===== src/rtl/change_sequencer.sv =====
// change_sequencer: pays out BCD change as quarters, dimes and nickels over a coin_valid/coin_ack handshake.
// Optional macro COIN_TIMEOUT_EN adds a TIMEOUT_CYCLES watchdog on coin_ack while a coin is requested.
module change_sequencer #(
  parameter logic [15:0] TIMEOUT_CYCLES = 16'd1024
) (
  input  logic       clock,
  input  logic       reset,
  input  logic       start,
  input  logic [7:0] change,
  input  logic       coin_ack,
  output logic       coin_valid,
  output logic [2:0] coin_type,
  output logic [7:0] remaining,
  output logic       busy,
  output logic       done,
  output logic       error
);

  typedef enum logic [2:0] {
    IDLE    = 3'd0,
    CHECK   = 3'd1,
    SELECT  = 3'd2,
    REQ     = 3'd3,
    RELEASE = 3'd4,
    FINISH  = 3'd5,
    FAULT   = 3'd6
  } state_t;

  state_t     state_r, state_s;
  logic [7:0] change_r;
  logic [4:0] count_r, count_s;
  logic       coin_valid_r, coin_valid_s;
  logic [2:0] coin_type_r, coin_type_s;
  logic [7:0] remaining_r, remaining_s;
  logic       busy_r, busy_s;
  logic       done_r, done_s;
  logic       error_r, error_s;
  logic       timeout_s;

  function automatic logic bcd_ok(input logic [7:0] b);
    return (b[7:4] <= 4'd9) && ((b[3:0] == 4'd0) || (b[3:0] == 4'd5));
  endfunction

  // Nickel count is twice the tens digit plus one for a trailing 5.
  function automatic logic [4:0] to_nickels(input logic [7:0] b);
    return {b[7:4], 1'b0} + {4'd0, (b[3:0] == 4'd5)};
  endfunction

  function automatic logic [7:0] to_bcd(input logic [4:0] n);
    return {n[4:1], (n[0] ? 4'd5 : 4'd0)};
  endfunction

  function automatic logic [2:0] pick_coin(input logic [4:0] n);
    if (n >= 5'd5) begin
      return 3'd4;
    end else if (n >= 5'd2) begin
      return 3'd2;
    end else begin
      return 3'd1;
    end
  endfunction

  function automatic logic [4:0] coin_nickels(input logic [2:0] t);
    case (t)
      3'd4:    return 5'd5;
      3'd2:    return 5'd2;
      3'd1:    return 5'd1;
      default: return 5'd0;
    endcase
  endfunction

`ifdef COIN_TIMEOUT_EN
  logic [15:0] timer_r;

  // Watchdog counts cycles spent in REQ; zero on every entry.
  always_ff @(posedge clock or negedge reset) begin
    if (!reset) begin
      timer_r <= 16'd0;
    end else if (state_r != REQ) begin
      timer_r <= 16'd0;
    end else begin
      timer_r <= timer_r + 16'd1;
    end
  end

  assign timeout_s = (state_r == REQ) && (timer_r == (TIMEOUT_CYCLES - 16'd1));
`else
  // No watchdog: REQ waits for coin_ack indefinitely.
  assign timeout_s = 1'b0 & (TIMEOUT_CYCLES != 16'd0);
`endif

  // State, captured request and registered outputs.
  always_ff @(posedge clock or negedge reset) begin
    if (!reset) begin
      state_r      <= IDLE;
      change_r     <= 8'h00;
      count_r      <= 5'd0;
      coin_valid_r <= 1'b0;
      coin_type_r  <= 3'd0;
      remaining_r  <= 8'h00;
      busy_r       <= 1'b0;
      done_r       <= 1'b0;
      error_r      <= 1'b0;
    end else begin
      state_r      <= state_s;
      change_r     <= ((state_r == IDLE) && start) ? change : change_r;
      count_r      <= count_s;
      coin_valid_r <= coin_valid_s;
      coin_type_r  <= coin_type_s;
      remaining_r  <= remaining_s;
      busy_r       <= busy_s;
      done_r       <= done_s;
      error_r      <= error_s;
    end
  end

  // Next-state decode.
  always_comb begin
    state_s = state_r;
    case (state_r)
      IDLE:    state_s = start ? CHECK : IDLE;
      CHECK:   state_s = bcd_ok(change_r) ? SELECT : FAULT;
      SELECT:  state_s = (count_r == 5'd0) ? FINISH : REQ;
      REQ: begin
        if (coin_ack) begin
          state_s = RELEASE;
        end else if (timeout_s) begin
          state_s = FAULT;
        end else begin
          state_s = REQ;
        end
      end
      RELEASE: state_s = coin_ack ? RELEASE : SELECT;
      FINISH:  state_s = IDLE;
      FAULT:   state_s = IDLE;
      default: state_s = IDLE;
    endcase
  end

  // Next values for the count and all outputs, keyed on the state being entered.
  always_comb begin
    count_s = count_r;
    case (state_r)
      CHECK:   count_s = to_nickels(change_r);
      REQ:     count_s = coin_ack ? (count_r - coin_nickels(coin_type_r)) : count_r;
      default: count_s = count_r;
    endcase
    count_s = ((state_s == FAULT) || (state_s == IDLE)) ? 5'd0 : count_s;

    coin_valid_s = (state_s == REQ);
    if (state_s == REQ) begin
      coin_type_s = (state_r == SELECT) ? pick_coin(count_r) : coin_type_r;
    end else begin
      coin_type_s = 3'd0;
    end
    remaining_s = to_bcd(count_s);
    busy_s      = (state_s != IDLE);
    done_s      = (state_s == FINISH);
    error_s     = (state_s == FAULT);
  end

  assign coin_valid = coin_valid_r;
  assign coin_type  = coin_type_r;
  assign remaining  = remaining_r;
  assign busy       = busy_r;
  assign done       = done_r;
  assign error      = error_r;

endmodule


===== config.mk =====
export PLATFORM = asap7
export DESIGN_NAME = change_sequencer
export DESIGN_NICKNAME = d
export VERILOG_FILES = /design/src/rtl/change_sequencer.sv
export SDC_FILE = /design/constraint.sdc
export NUM_CORES = 1
export LEC_CHECK = 0
export ABC_AREA = 0
export BUFFER_PORTS_ARGS = -buffer_cell BUFx3_ASAP7_75t_R
export CORE_MARGIN = 1
export CORE_UTILIZATION = 51
export CORNER = TC
export CTS_CLUSTER_SIZE = 25
export DETAILED_ROUTE_END_ITERATION = 10
export PLACE_DENSITY = 0.77
export SLEW_MARGIN = 20
export SYNTH_ARGS = -nofsm -noshare
export SYNTH_HDL_FRONTEND = slang
export SYNTH_SLANG_ARGS = --single-unit

===== constraint.sdc =====
# times in ps, capacitances in fF
create_clock -name clock -period 275 [get_ports clock]
set_clock_uncertainty 10 [all_clocks]
set_input_delay 55 -clock clock [delete_from_list [all_inputs] [get_ports clock]]
set_output_delay 55 -clock clock [all_outputs]
set_load 1 [all_outputs]

Word level (Yosys, flattened, before mapping)
Cells that the tools add are included.

Add/sub/neg operators: 2. $mul: 0. Divide/modulo/power cells: 0. $lt $le $gt $ge: 3. Equal/unequal tests: 12. Shift-type cells: 0. Muxes and demuxes: 16. Bitwise logic cells: 0. Reductions and logical operators: 9.

Operators by type and width (count): 2-to-1 mux 3 bit (8); 2-to-1 mux 5 bit (3); case mux 3 bit (5 select lines) (1); equality test 3 x 2 -> 1 bit (second input constant) (4); equality test 3 bit (second input constant) (4); case mux 5 bit (2 select lines) (1); case mux 3 bit (3 select lines) (1); equality test 3 x 1 -> 1 bit (second input constant) (2); zero test 3 bit (2); adder 5 x 1 -> 5 bit (1); greater-or-equal comparator 5 x 2 -> 1 bit (second input constant) (1); greater-or-equal comparator 5 x 3 -> 1 bit (second input constant) (1); zero test 5 bit (1); subtractor 5 bit (1); equality test 4 x 3 -> 1 bit (second input constant) (1); less-or-equal comparator 4 bit (second input constant) (1); zero test 4 bit (1); nonzero test 3 bit (1); logical AND 1 bit (2); logical OR 1 bit (2); 2-to-1 mux 2 bit (1); inequality test 2 x 1 -> 1 bit (second input constant) (1); 2-to-1 mux 1 bit (1).

Register bits after elaboration: 31. Bits in latches: 0. Memory bits (writable): 0. Bits in read-only memories: 0. Bits of input ports: 12. Output and inout bits: 15. Logic and storage cells: 51. Memories kept: 0.

Logic depth before layout (Yosys ltp)
Gate-level depths: netlist of the first run.

Depth in word-level cells: 9. Mapped depth: 8. Depth with buffers taken out: 8.

Worst setup path after synthesis of the first run
OpenSTA, ideal clock, no wires.

Path kind: reg-to-reg. Start: register coin_type_r[2], in the netlist coin_type[2]. End: register count_r[2]. Setup time: 18.8 ps. Data arrival time: 271.1 ps. Required time: 246.2 ps. Path slack: -24.9 ps. Stages on the path, launching flop included: 9. Buffers on the path: 0. Period minus slack after synthesis: 299.9 ps. Cells stage by stage: DFFASRHQNx1 XOR2x2 AND2x2 NAND2x1 FAx1 XOR2x2 AND4x1 OA21x2 OA21x2.

Word-level cells in the longest chain between the ends: 7. Elaborated cells on any way between the ends: 9. Those cells by class: add/sub (1); eq/ne (3); mux (5).

Ends and longest elaborated chain: from (decl) (line 33) `logic [2:0] coin_type_r, coin_type_s;`; from (signal assigned) (line 109) `coin_type_r <= coin_type_s;`; equality test 3 x 1 -> 1 bit (tied with other cells) (line 64) `case (t)`; case mux 3 bit (3 select lines) (*) (line 64); 2-to-1 mux 5 bit (*) (line 143) `case (state_r)`; subtractor 5 bit (*) (line 145) `REQ: count_s = coin_ack ? (count_r - coin_nickels(coin_type_r)) : count_r;`; 2-to-1 mux 5 bit (*) (line 145); case mux 5 bit (2 select lines) (*) (line 143); 2-to-1 mux 5 bit (*) (line 148) `count_s = ((state_s == FAULT) || (state_s == IDLE)) ? 5'd0 : count_s;`; to (signal assigned) (line 107) `count_r <= count_s;`; to (decl) (line 31) `logic [4:0] count_r, count_s;`.

Mark *: on every way between the ends. The rest lies on a longest branch, timed or not. The select of a mux whose other input is x is not followed. A chain may end at the register's enable or synchronous reset.

Final worst setup path of the first run
Ends and elaborated chain as after synthesis.

==> impl_metrics.tcl, run 1 <==
set metrics [dict create \
    status "finished with violations" \
    violations "negative setup slack" \
    fin_crit_sh_pct 110 \
    rows 23 \
    startpoint_type "flop" \
    grt_pass1_wl_um 675 \
    synth_top_area_share_pct 42.2 \
    vias_per_cell 6.11 \
    clockBufferDepth 2 \
    vias 1625 \
    finalSetupViolations 4 \
    initial_utilization_pct 52.7 \
    finalCriticalPeriod_ps 302 \
    grt_usage_pct 7.59 \
    holdWs_ps 7.97 \
    fmax_mhz 3310 \
    slew_headroom_pct 78.2 \
    clk_pin_slew_worst_paths_ps 38 \
    numCtsBuffers 3 \
    crit_fanout 3 \
    dr.pass1.iters 2 \
    async_reset_ff_share_pct 100 \
    wl_per_cell_um 1.52 \
    ir_drop_mv 8.74 \
    die_area_um2 70.0 \
    rsz0062_at_grt "true" \
    fin_cells 266 \
    cp_cell_sequence "XOR2x2, AND2x4, NAND2x2, FAx1, XOR2x2, AND4x1, OA21x2, OA21x2" \
    core_um2 39.2 \
    critical_path_required_ps 303 \
    p_per_area_nw_per_um2 23300 \
    synth_area_leaders "DFFASRHQNx1 (42%), OA21x2 (7.4%), AO21x1 (5.5%)" \
    num-fill-cells 226 \
    synth_common_cells "DFFASRHQNx1 (23), INVx1 (22), OA21x2 (15)" \
    syn2layout_area_growth_pct 30.7 \
    maxCapViolCount 0 \
    ant_nets 0 \
    pre_cts_ws_ps -33.2 \
    synth_largest_area_cell "DFFASRHQNx1" \
    io_buffer_count 24 \
    synth-seq-cells 23 \
    io_pins 27 \
    diodes 0 \
    placed_cells 255 \
    drtIter0Drc 63 \
    cp_slowest_cell "DFFASRHQNx1" \
    syn_avg_cell_area_um2 0.132 \
    syn_area_um2 20.7 \
    end_kind "flop" \
    cts_tree "done" \
    grt.overflow.total 0 \
    grt_max_degree 24 \
    grt_pass1_vias 1586 \
    total_leakage_power_uw 0.0228 \
    ys.flop_type "DFFASRHQNx1" \
    clock-sinks 23 \
    final_nets 234 \
    place_area_um2 26.0 \
    ys_seq_area_share_pct 42.2 \
    cp.arrival_ps 330 \
    synth_cells 156 \
    wl_um 405 \
    hold_class "input port to flop" \
    yosysUniqueCellTypes 28 \
    ctsHtreeMaxLevel 1 \
    worstSetupPathType "flop to flop" \
    slew_violations 0 \
    gp_congestion 0.505 \
    setup_ws_ps -27.2 \
    drive_above_1_share_pct 39.1 \
    clock_latency_ps 49 \
    post-route-drc-count 0 \
    dieHeight_um 8.36 \
    detailed_place_hpwl_um 321 \
    ys_warn_count 1 \
    design_area_um2 27.0 \
    die_x_um 8.36 \
    cpPeakStageDelay_ps 75 \
    worst_pin_slew_ps 69.8 \
    synth_most_common_cell "DFFASRHQNx1" \
    root_buffer "BUFx2" \
    hold_viol_final 0 \
    fin_util_pct 68.8 \
]
-- metrics by stage --
stage | total power (uW) | TNS, ps
floorplan | 475 | -65.4
global placement | 567 | -78.4
detailed placement | 572 | -99.5
CTS | 623 | -90.3
global route | 652 | -113
finish | 630 | -90.9
-- worst paths after layout --
path	startpoint	to	slack (ps)	depth (start not counted)
hold / removal	change[5]	change_r[5]	8	2
max in group asynchronous	reset	change_r[4]	222	2
setup / recovery	coin_type[2]	count_r[2]	-27	8
min in group asynchronous	reset	coin_type[2]	9	2
hold reg to reg	change_r[1]	change_r[1]	65	2
setup reg to reg	coin_type[2]	count_r[2]	-27	8
-- power breakdown --
group	internal [uW]	switching (uW)	total, uW	leakage (uW)
Sequential	147	33.5	181	0.00368
Combinational	214	190	405	0.0189
Clock	14.9	29.4	44.3	0.000273
Total	376	253	630	0.0228
-- kinds of logic (layout without fill, tap and decap cells) --
logic type               Yosys count  in the layout  synth area share [%]
other                              2             25                 0.423
buffers and inverters             34             75                  9.17
AND/OR/NAND/NOR                   52             52                  23.4
adder cells (fa/ha/maj)            1              1                 0.988
AO/OA/AOI/OAI                     42             42                  22.3
XOR/XNOR                           2              2                  1.55
flip-flops                        23             23                  42.2
-- cell type report --
| cell class | count | area, um2 | share of cell area [%] |
|---|---|---|---|
| multi-input cells | 97 | 10.1 | 37.3 |
| clock buffers | 4 | 0.292 | 1.08 |
| inverters | 22 | 0.977 | 3.62 |
| repair buffers | 49 | 4.51 | 16.7 |
| flip-flops and latches | 23 | 8.72 | 32.3 |
| well taps | 46 | 1.34 | 4.97 |
| tie cells | 25 | 1.09 | 4.05 |
-- routing by layer --
metal | share of wire (%) | wire, um | vias up | GRT usage, %
M7 | 0 | 0 | - | 0
M1 | - | - | 626 | -
M3 | 54 | 220 | 95 | 16.9
M2 | 33 | 134 | 891 | 15.4
M6 | 0 | 0 | 0 | 0
M4 | 9.9 | 40 | 13 | 2.48
M5 | 2.2 | 9 | 0 | 2.10
-- registers in the layout, summed over array words and instances (netlist names) --
name	flops
coin_type	3
count_r	4
coin_valid	1
state_r	3
remaining	1
done	1
busy	1
change_r	8
error	1
-- repair_timing --
item,in CTS,in global routing
cloned,0,0
hold endpoints to repair,23,0
resized for setup,1,2
hold buffers,1,0
setup endpoints to repair,5,7
pin swaps,13,1
setup buffers,4,2
-- worst max-delay path: cells and delay by family, from the launching register on --
kind | cells | cell delay, ps
XOR/XNOR | 2 | 77
flip-flops | 1 | 75
AO/OA/AOI/OAI | 2 | 43
AND/OR/NAND/NOR | 3 | 62
adder cells (fa/ha/maj) | 1 | 23
-- layout by cell type, fill, tap and decap left out --
cell | Yosys | layout
AOI21x1 | 4 | 4
DFFASRHQNx1 | 23 | 23
NAND2x1 | 10 | 9
OAI22x1 | 1 | 1
AO32x1 | 1 | 1
INVx1 | 22 | 21
FAx1 | 1 | 1
AND2x4 | 0 | 1
NOR2x1 | 9 | 9
AND4x1 | 8 | 8
NAND2x2 | 0 | 1
OR4x1 | 1 | 1
TIELOx1 | 1 | 2
OR3x1 | 5 | 5
BUFx6f | 0 | 4
OA31x2 | 1 | 1
XOR2x2 | 2 | 2
BUFx2 | 10 | 5
AO21x1 | 13 | 13
AND3x1 | 4 | 4
OR5x1 | 1 | 1
TIEHIx1 | 1 | 23
INVx2 | 0 | 1
AND5x1 | 4 | 4
AOI211x1 | 3 | 3
BUFx3 | 1 | 44
OR2x2 | 1 | 1
OA21x2 | 15 | 15
OA211x2 | 3 | 3
AND2x2 | 9 | 8
OAI21x1 | 1 | 1
(Power assumes the default switching activity.)
==> run 2: changes to the inputs <==
--- a/config.mk
+++ b/config.mk
@@ -8,11 +8,10 @@
 export ABC_AREA = 0
 export BUFFER_PORTS_ARGS = -buffer_cell BUFx3_ASAP7_75t_R
 export CORE_MARGIN = 1
-export CORE_UTILIZATION = 51
+export CORE_UTILIZATION = 30
 export CORNER = TC
 export CTS_CLUSTER_SIZE = 25
 export DETAILED_ROUTE_END_ITERATION = 10
-export PLACE_DENSITY = 0.77
 export SLEW_MARGIN = 20
 export SYNTH_ARGS = -nofsm -noshare
 export SYNTH_HDL_FRONTEND = slang
==> impl_metrics.tcl, run 2 (synthesis gave the netlist of run 1 again) <==
set metrics [dict create \
    final_cell_mix "BUFx3 (48), DFFASRHQNx1 (23), TIEHIx1 (23), INVx1 (21), OA21x2 (15)" \
    status "finished with violations" \
    maxCapViolCount 0 \
    post-route-drc-count 0 \
    io_pins 27 \
    cpPeakStageDelay_ps 74 \
    reg_top3 "change_r: 8 flops, count_r: 4 flops" \
    power_uw 634 \
    ctsHtreeMaxLevel 1 \
    crit_path_end "count_r[1]" \
    finalSetupViolations 4 \
    cp_cell_sequence "XOR2x2, AND2x4, NAND2x2, FAx1, OR3x1, OA21x2, OAI22x1, AND2x2" \
    hold_viol_final 0 \
    clock_latency_ps 49 \
    crit_fanout 3 \
    end_kind "flop" \
    dr.pass1.iters 2 \
    p_per_area_nw_per_um2 23100 \
    critical_path_required_ps 300 \
    largest_reg_flops 8 \
    clockBufferDepth 2 \
    drtIter0Drc 30 \
    io_buffer_count 24 \
    finalCriticalPeriod_ps 305 \
    drive_above_1_share_pct 39.6 \
    worst_pin_slew_ps 71.9 \
    rsz0062_at_grt "true" \
    total_leakage_power_uw 0.0226 \
    clock-sinks 23 \
    setup_ws_ps -29.5 \
    cp_slowest_cell "DFFASRHQNx1" \
    root_buffer "BUFx2" \
    slew_headroom_pct 77.5 \
    gp_congestion 0.535 \
    hold_class "input port to flop" \
    crit_start "coin_type[0]" \
    vias_per_cell 5.51 \
    wl_per_cell_um 1.46 \
    fmax_mhz 3280 \
    grt_util_m4_pct 1.46 \
    diodes 0 \
    grt_usage_pct 4.88 \
    worstSetupPathType "flop to flop" \
    dieHeight_um 10.3 \
    holdWs_ps 6.60 \
    final_nets 236 \
    ir_drop_mv 4.07 \
    rrSetupSlack_ps -30 \
    top_usage_layer "M2" \
    grt_pass1_vias 1483 \
    mostFrequentLayoutCell "BUFx3" \
    grt_max_degree 24 \
    grt.overflow.total 0 \
    rows 30 \
    cts_tree "done" \
    holdCritStartpoint "change[5]" \
    placed_cells 275 \
    fin_crit_sh_pct 111 \
    die_x_um 10.3 \
    vias 1554 \
    die_area_um2 106 \
    detailed_place_hpwl_um 324 \
    grtUsagem2_pct 11.4 \
    syn2layout_area_growth_pct 33.0 \
    grt_pass1_wl_um 684 \
    fin_util_pct 41.0 \
    initial_utilization_pct 30.9 \
    use_m3_pct 9.63 \
    rr_worst_depth 8 \
    pre_cts_ws_ps -30.6 \
    startpoint_type "flop" \
    clk_pin_slew_worst_paths_ps 39 \
    fin_cells 282 \
    ant_nets 0 \
    slew_violations 0 \
    numCtsBuffers 3 \
    regMostFlops "change_r" \
    violations "negative setup slack" \
    wl_um 413 \
    core_um2 66.9 \
    reg2reg_from "coin_type[0]" \
    r2r_end "count_r[1]" \
    cp.arrival_ps 329 \
]
## run 2: changes by cell type in the layout (fill, tap and decap cells not counted), sizes merged
| cell | previous run | this run |
|---|---|---|
| BUF | 53 | 55 |
## run 2: what timing repair did
item	CTS	global route
setup buffers	2	0
gates resized for setup	0	1
pin swaps	12	0
hold buffers	1	0
endpoints found under the hold margin	23	0
setup endpoints to repair	4	6
## run 2: final cells by class
type / count / area [um2]
clock buffer: 4 / 0.292
inverter: 22 / 0.977
fill: 366 / 39.5
tap: 60 / 1.75
tie: 25 / 1.09
timing repair buffer: 51 / 4.56
sequential: 23 / 8.72
multi-input combinational: 97 / 10.1
## run 2: stage by stage
| stage | cell area (um2) | setup TNS, ps |
|---|---|---|
| final | 27.5 | -86.0 |
| after global routing | 27.5 | -116 |
| after CTS | 27.5 | -84.9 |
| after detailed placement | 26.9 | -92.7 |
| after global placement | 26.9 | -83.7 |
| after floorplan | 21.8 | -65.4 |
## run 2: critical path: cells and delay by family (launching register included)
| kind | cells | cell delay, ps |
|---|---|---|
| and+or+nand+nor | 4 | 84 |
| DFF | 1 | 74 |
| adders and majority gates | 1 | 49 |
| xor gates and xnor gates | 1 | 41 |
| AOI/OAI and AO/OA | 2 | 31 |
## run 2: routing by layer
metal	wire length [um]	share of wire [%]	up-vias
M1	-	-	630
M5	9	2.2	0
M4	28	6.8	14
M2	178	43	839
M6	0	0	0
M7	0	0	-
M3	196	47	71
## run 2: worst min path at each step
stage / endpoint / slack, ps / cells after the start
CTS: change_r[3] / 5 / 2
global placement: change_r[7] / 54 / 1
finish: change_r[5] / 7 / 2
detailed placement: change_r[7] / 55 / 1
global route: change_r[5] / 1 / 2
floorplan: busy / 24 / 0
## run 2: where the power goes
part / switching, uW / internal (uW)
clock network: 29.9 / 14.9
logic: 191 / 218
registers: 32.7 / 147
total: 254 / 381
==> run 3: changes to the inputs <==
--- a/config.mk
+++ b/config.mk
@@ -12,6 +12,7 @@
 export CORNER = TC
 export CTS_CLUSTER_SIZE = 25
 export DETAILED_ROUTE_END_ITERATION = 10
+export PLACE_DENSITY_LB_ADDON = 0.1
 export SLEW_MARGIN = 20
 export SYNTH_ARGS = -nofsm -noshare
 export SYNTH_HDL_FRONTEND = slang
==> impl_metrics.tcl, run 3 (synthesis gave the netlist of run 1 again) <==
set metrics [dict create \
    status "finished with violations" \
    violations "negative setup slack" \
    holdWs_ps 4.15 \
    setup_ws_ps -31.8 \
    r2r_end "count_r[1]" \
    p_per_area_nw_per_um2 23600 \
    post-route-drc-count 0 \
    crit_path_end "count_r[1]" \
    crit_start "coin_type[0]" \
    drive_above_1_share_pct 40.2 \
    end_kind "flop" \
    wl_um 438 \
    slew_violations 0 \
    largest_reg_flops 8 \
    design_area_um2 27.8 \
    numCtsBuffers 3 \
    vias 1588 \
    vias_per_cell 5.59 \
    rsz0062_at_grt "true" \
    gp_congestion 0.544 \
    cts_tree "done" \
    core_um2 66.9 \
    die_area_um2 106 \
    slew_headroom_pct 76.8 \
    setup_tns_ps -98.6 \
    fmax_mhz 3260 \
    ctsHtreeMaxLevel 1 \
    num-fill-cells 375 \
    startpoint_type "flop" \
    initial_utilization_pct 30.9 \
    grt_max_degree 24 \
    die_x_um 10.3 \
    dr.pass1.iters 4 \
    reg_top3 "change_r: 8 flops, count_r: 4 flops" \
    io_pins 27 \
    grt_usage_pct 5.17 \
    rr_worst_depth 8 \
    ant_nets 0 \
    wl_per_cell_um 1.54 \
    grt_pass1_wl_um 721 \
    hold_class "input port to flop" \
    ir_drop_mv 5.11 \
    clockBufferDepth 2 \
    final_cell_mix "BUFx3 (49), DFFASRHQNx1 (23), TIEHIx1 (23), INVx1 (22), OA21x2 (15)" \
    maxCapViolCount 0 \
    total_leakage_power_uw 0.0232 \
    root_buffer "BUFx2" \
    diodes 0 \
    mostFrequentLayoutCell "BUFx3" \
    crit_fanout 4 \
    fin_crit_sh_pct 112 \
    wl_m2_um 170 \
    dieHeight_um 10.3 \
    cp.arrival_ps 333 \
    regMostFlops "change_r" \
    m3_length_um 212 \
    syn2layout_area_growth_pct 34.7 \
    grt_pass1_vias 1505 \
    reg2reg_from "coin_type[0]" \
    clock-sinks 23 \
    hold_viol_final 0 \
    worst_pin_slew_ps 74.4 \
    power_uw 656 \
    detailed_place_hpwl_um 352 \
    rows 30 \
    rrSetupSlack_ps -32 \
    io_buffer_count 24 \
    drtIter0Drc 19 \
    grt.overflow.total 0 \
    finalCriticalPeriod_ps 307 \
    critical_path_required_ps 301 \
    fin_util_pct 41.6 \
    finalSetupViolations 4 \
    route.m4.wl_um 37 \
    worstSetupPathType "flop to flop" \
    holdCritStartpoint "change[3]" \
    final_nets 238 \
    clock_latency_ps 51 \
    clk_pin_slew_worst_paths_ps 43 \
    place_area_um2 26.9 \
]
## run 3: cell types whose count changed in the layout (fill, tap and decap cells not counted), sizes merged
cell	change
BUF	+2
## run 3: worst min path at each step
stage | to | slack [ps] | depth (start not counted)
floorplan | busy | 24 | 0
global placement | coin_type[1] | 54 | 1
detailed placement | busy | 55 | 1
CTS | change_r[3] | 4 | 2
global route | change_r[3] | 2 | 2
finish | change_r[3] | 4 | 2
## run 3: power by group
group          switching [uW]  internal, uW
registers                31.2           147
clock network            32.1          26.6
logic                     195           224
## run 3: through the flow
| step | cells | setup WS [ps] |
|---|---|---|
| global placement | 275 | -28.9 |
| finish | 284 | -31.8 |
| detailed placement | 275 | -30.5 |
| CTS | 282 | -32.4 |
| floorplan | 179 | -22.4 |
| global route | 284 | -39.9 |
## run 3: final cells by class
| class | count | area, um2 | area share, % |
|---|---|---|---|
| Sequential cell | 23 | 8.72 | 31.3 |
| Tap cell | 60 | 1.75 | 6.29 |
| Tie cell | 25 | 1.09 | 3.93 |
| Timing Repair Buffer | 53 | 4.80 | 17.2 |
| Clock buffer | 4 | 0.423 | 1.52 |
| Multi-Input combinational cell | 97 | 10.1 | 36.2 |
| Inverter | 22 | 0.962 | 3.46 |
## run 3: repair_timing
item | in CTS | in global routing
setup endpoints to repair | 6 | 6
pin swaps | 13 | 4
endpoints found under the hold margin | 23 | 0
hold buffers | 1 | 0
resized for setup | 0 | 2
setup buffers | 2 | 2
## run 3: routing by layer
layer / track usage (%) / vias up / share of wire [%]
M5: 1.95 / 0 / 4.1
M2: 11.0 / 853 / 39
M3: 10.4 / 82 / 48
M6: 0 / 0 / 0
M1: - / 634 / -
M7: 0 / - / 0
M4: 1.87 / 19 / 8.4
## run 3: critical path, cell delays in order, from the launching register on
cell         delay, ps
DFFASRHQNx1         79
XOR2x2              42
AND2x4              21
NAND2x2              9
FAx1                47
OR3x1               32
OA21x2              19
OAI22x1             11
AND2x2              22
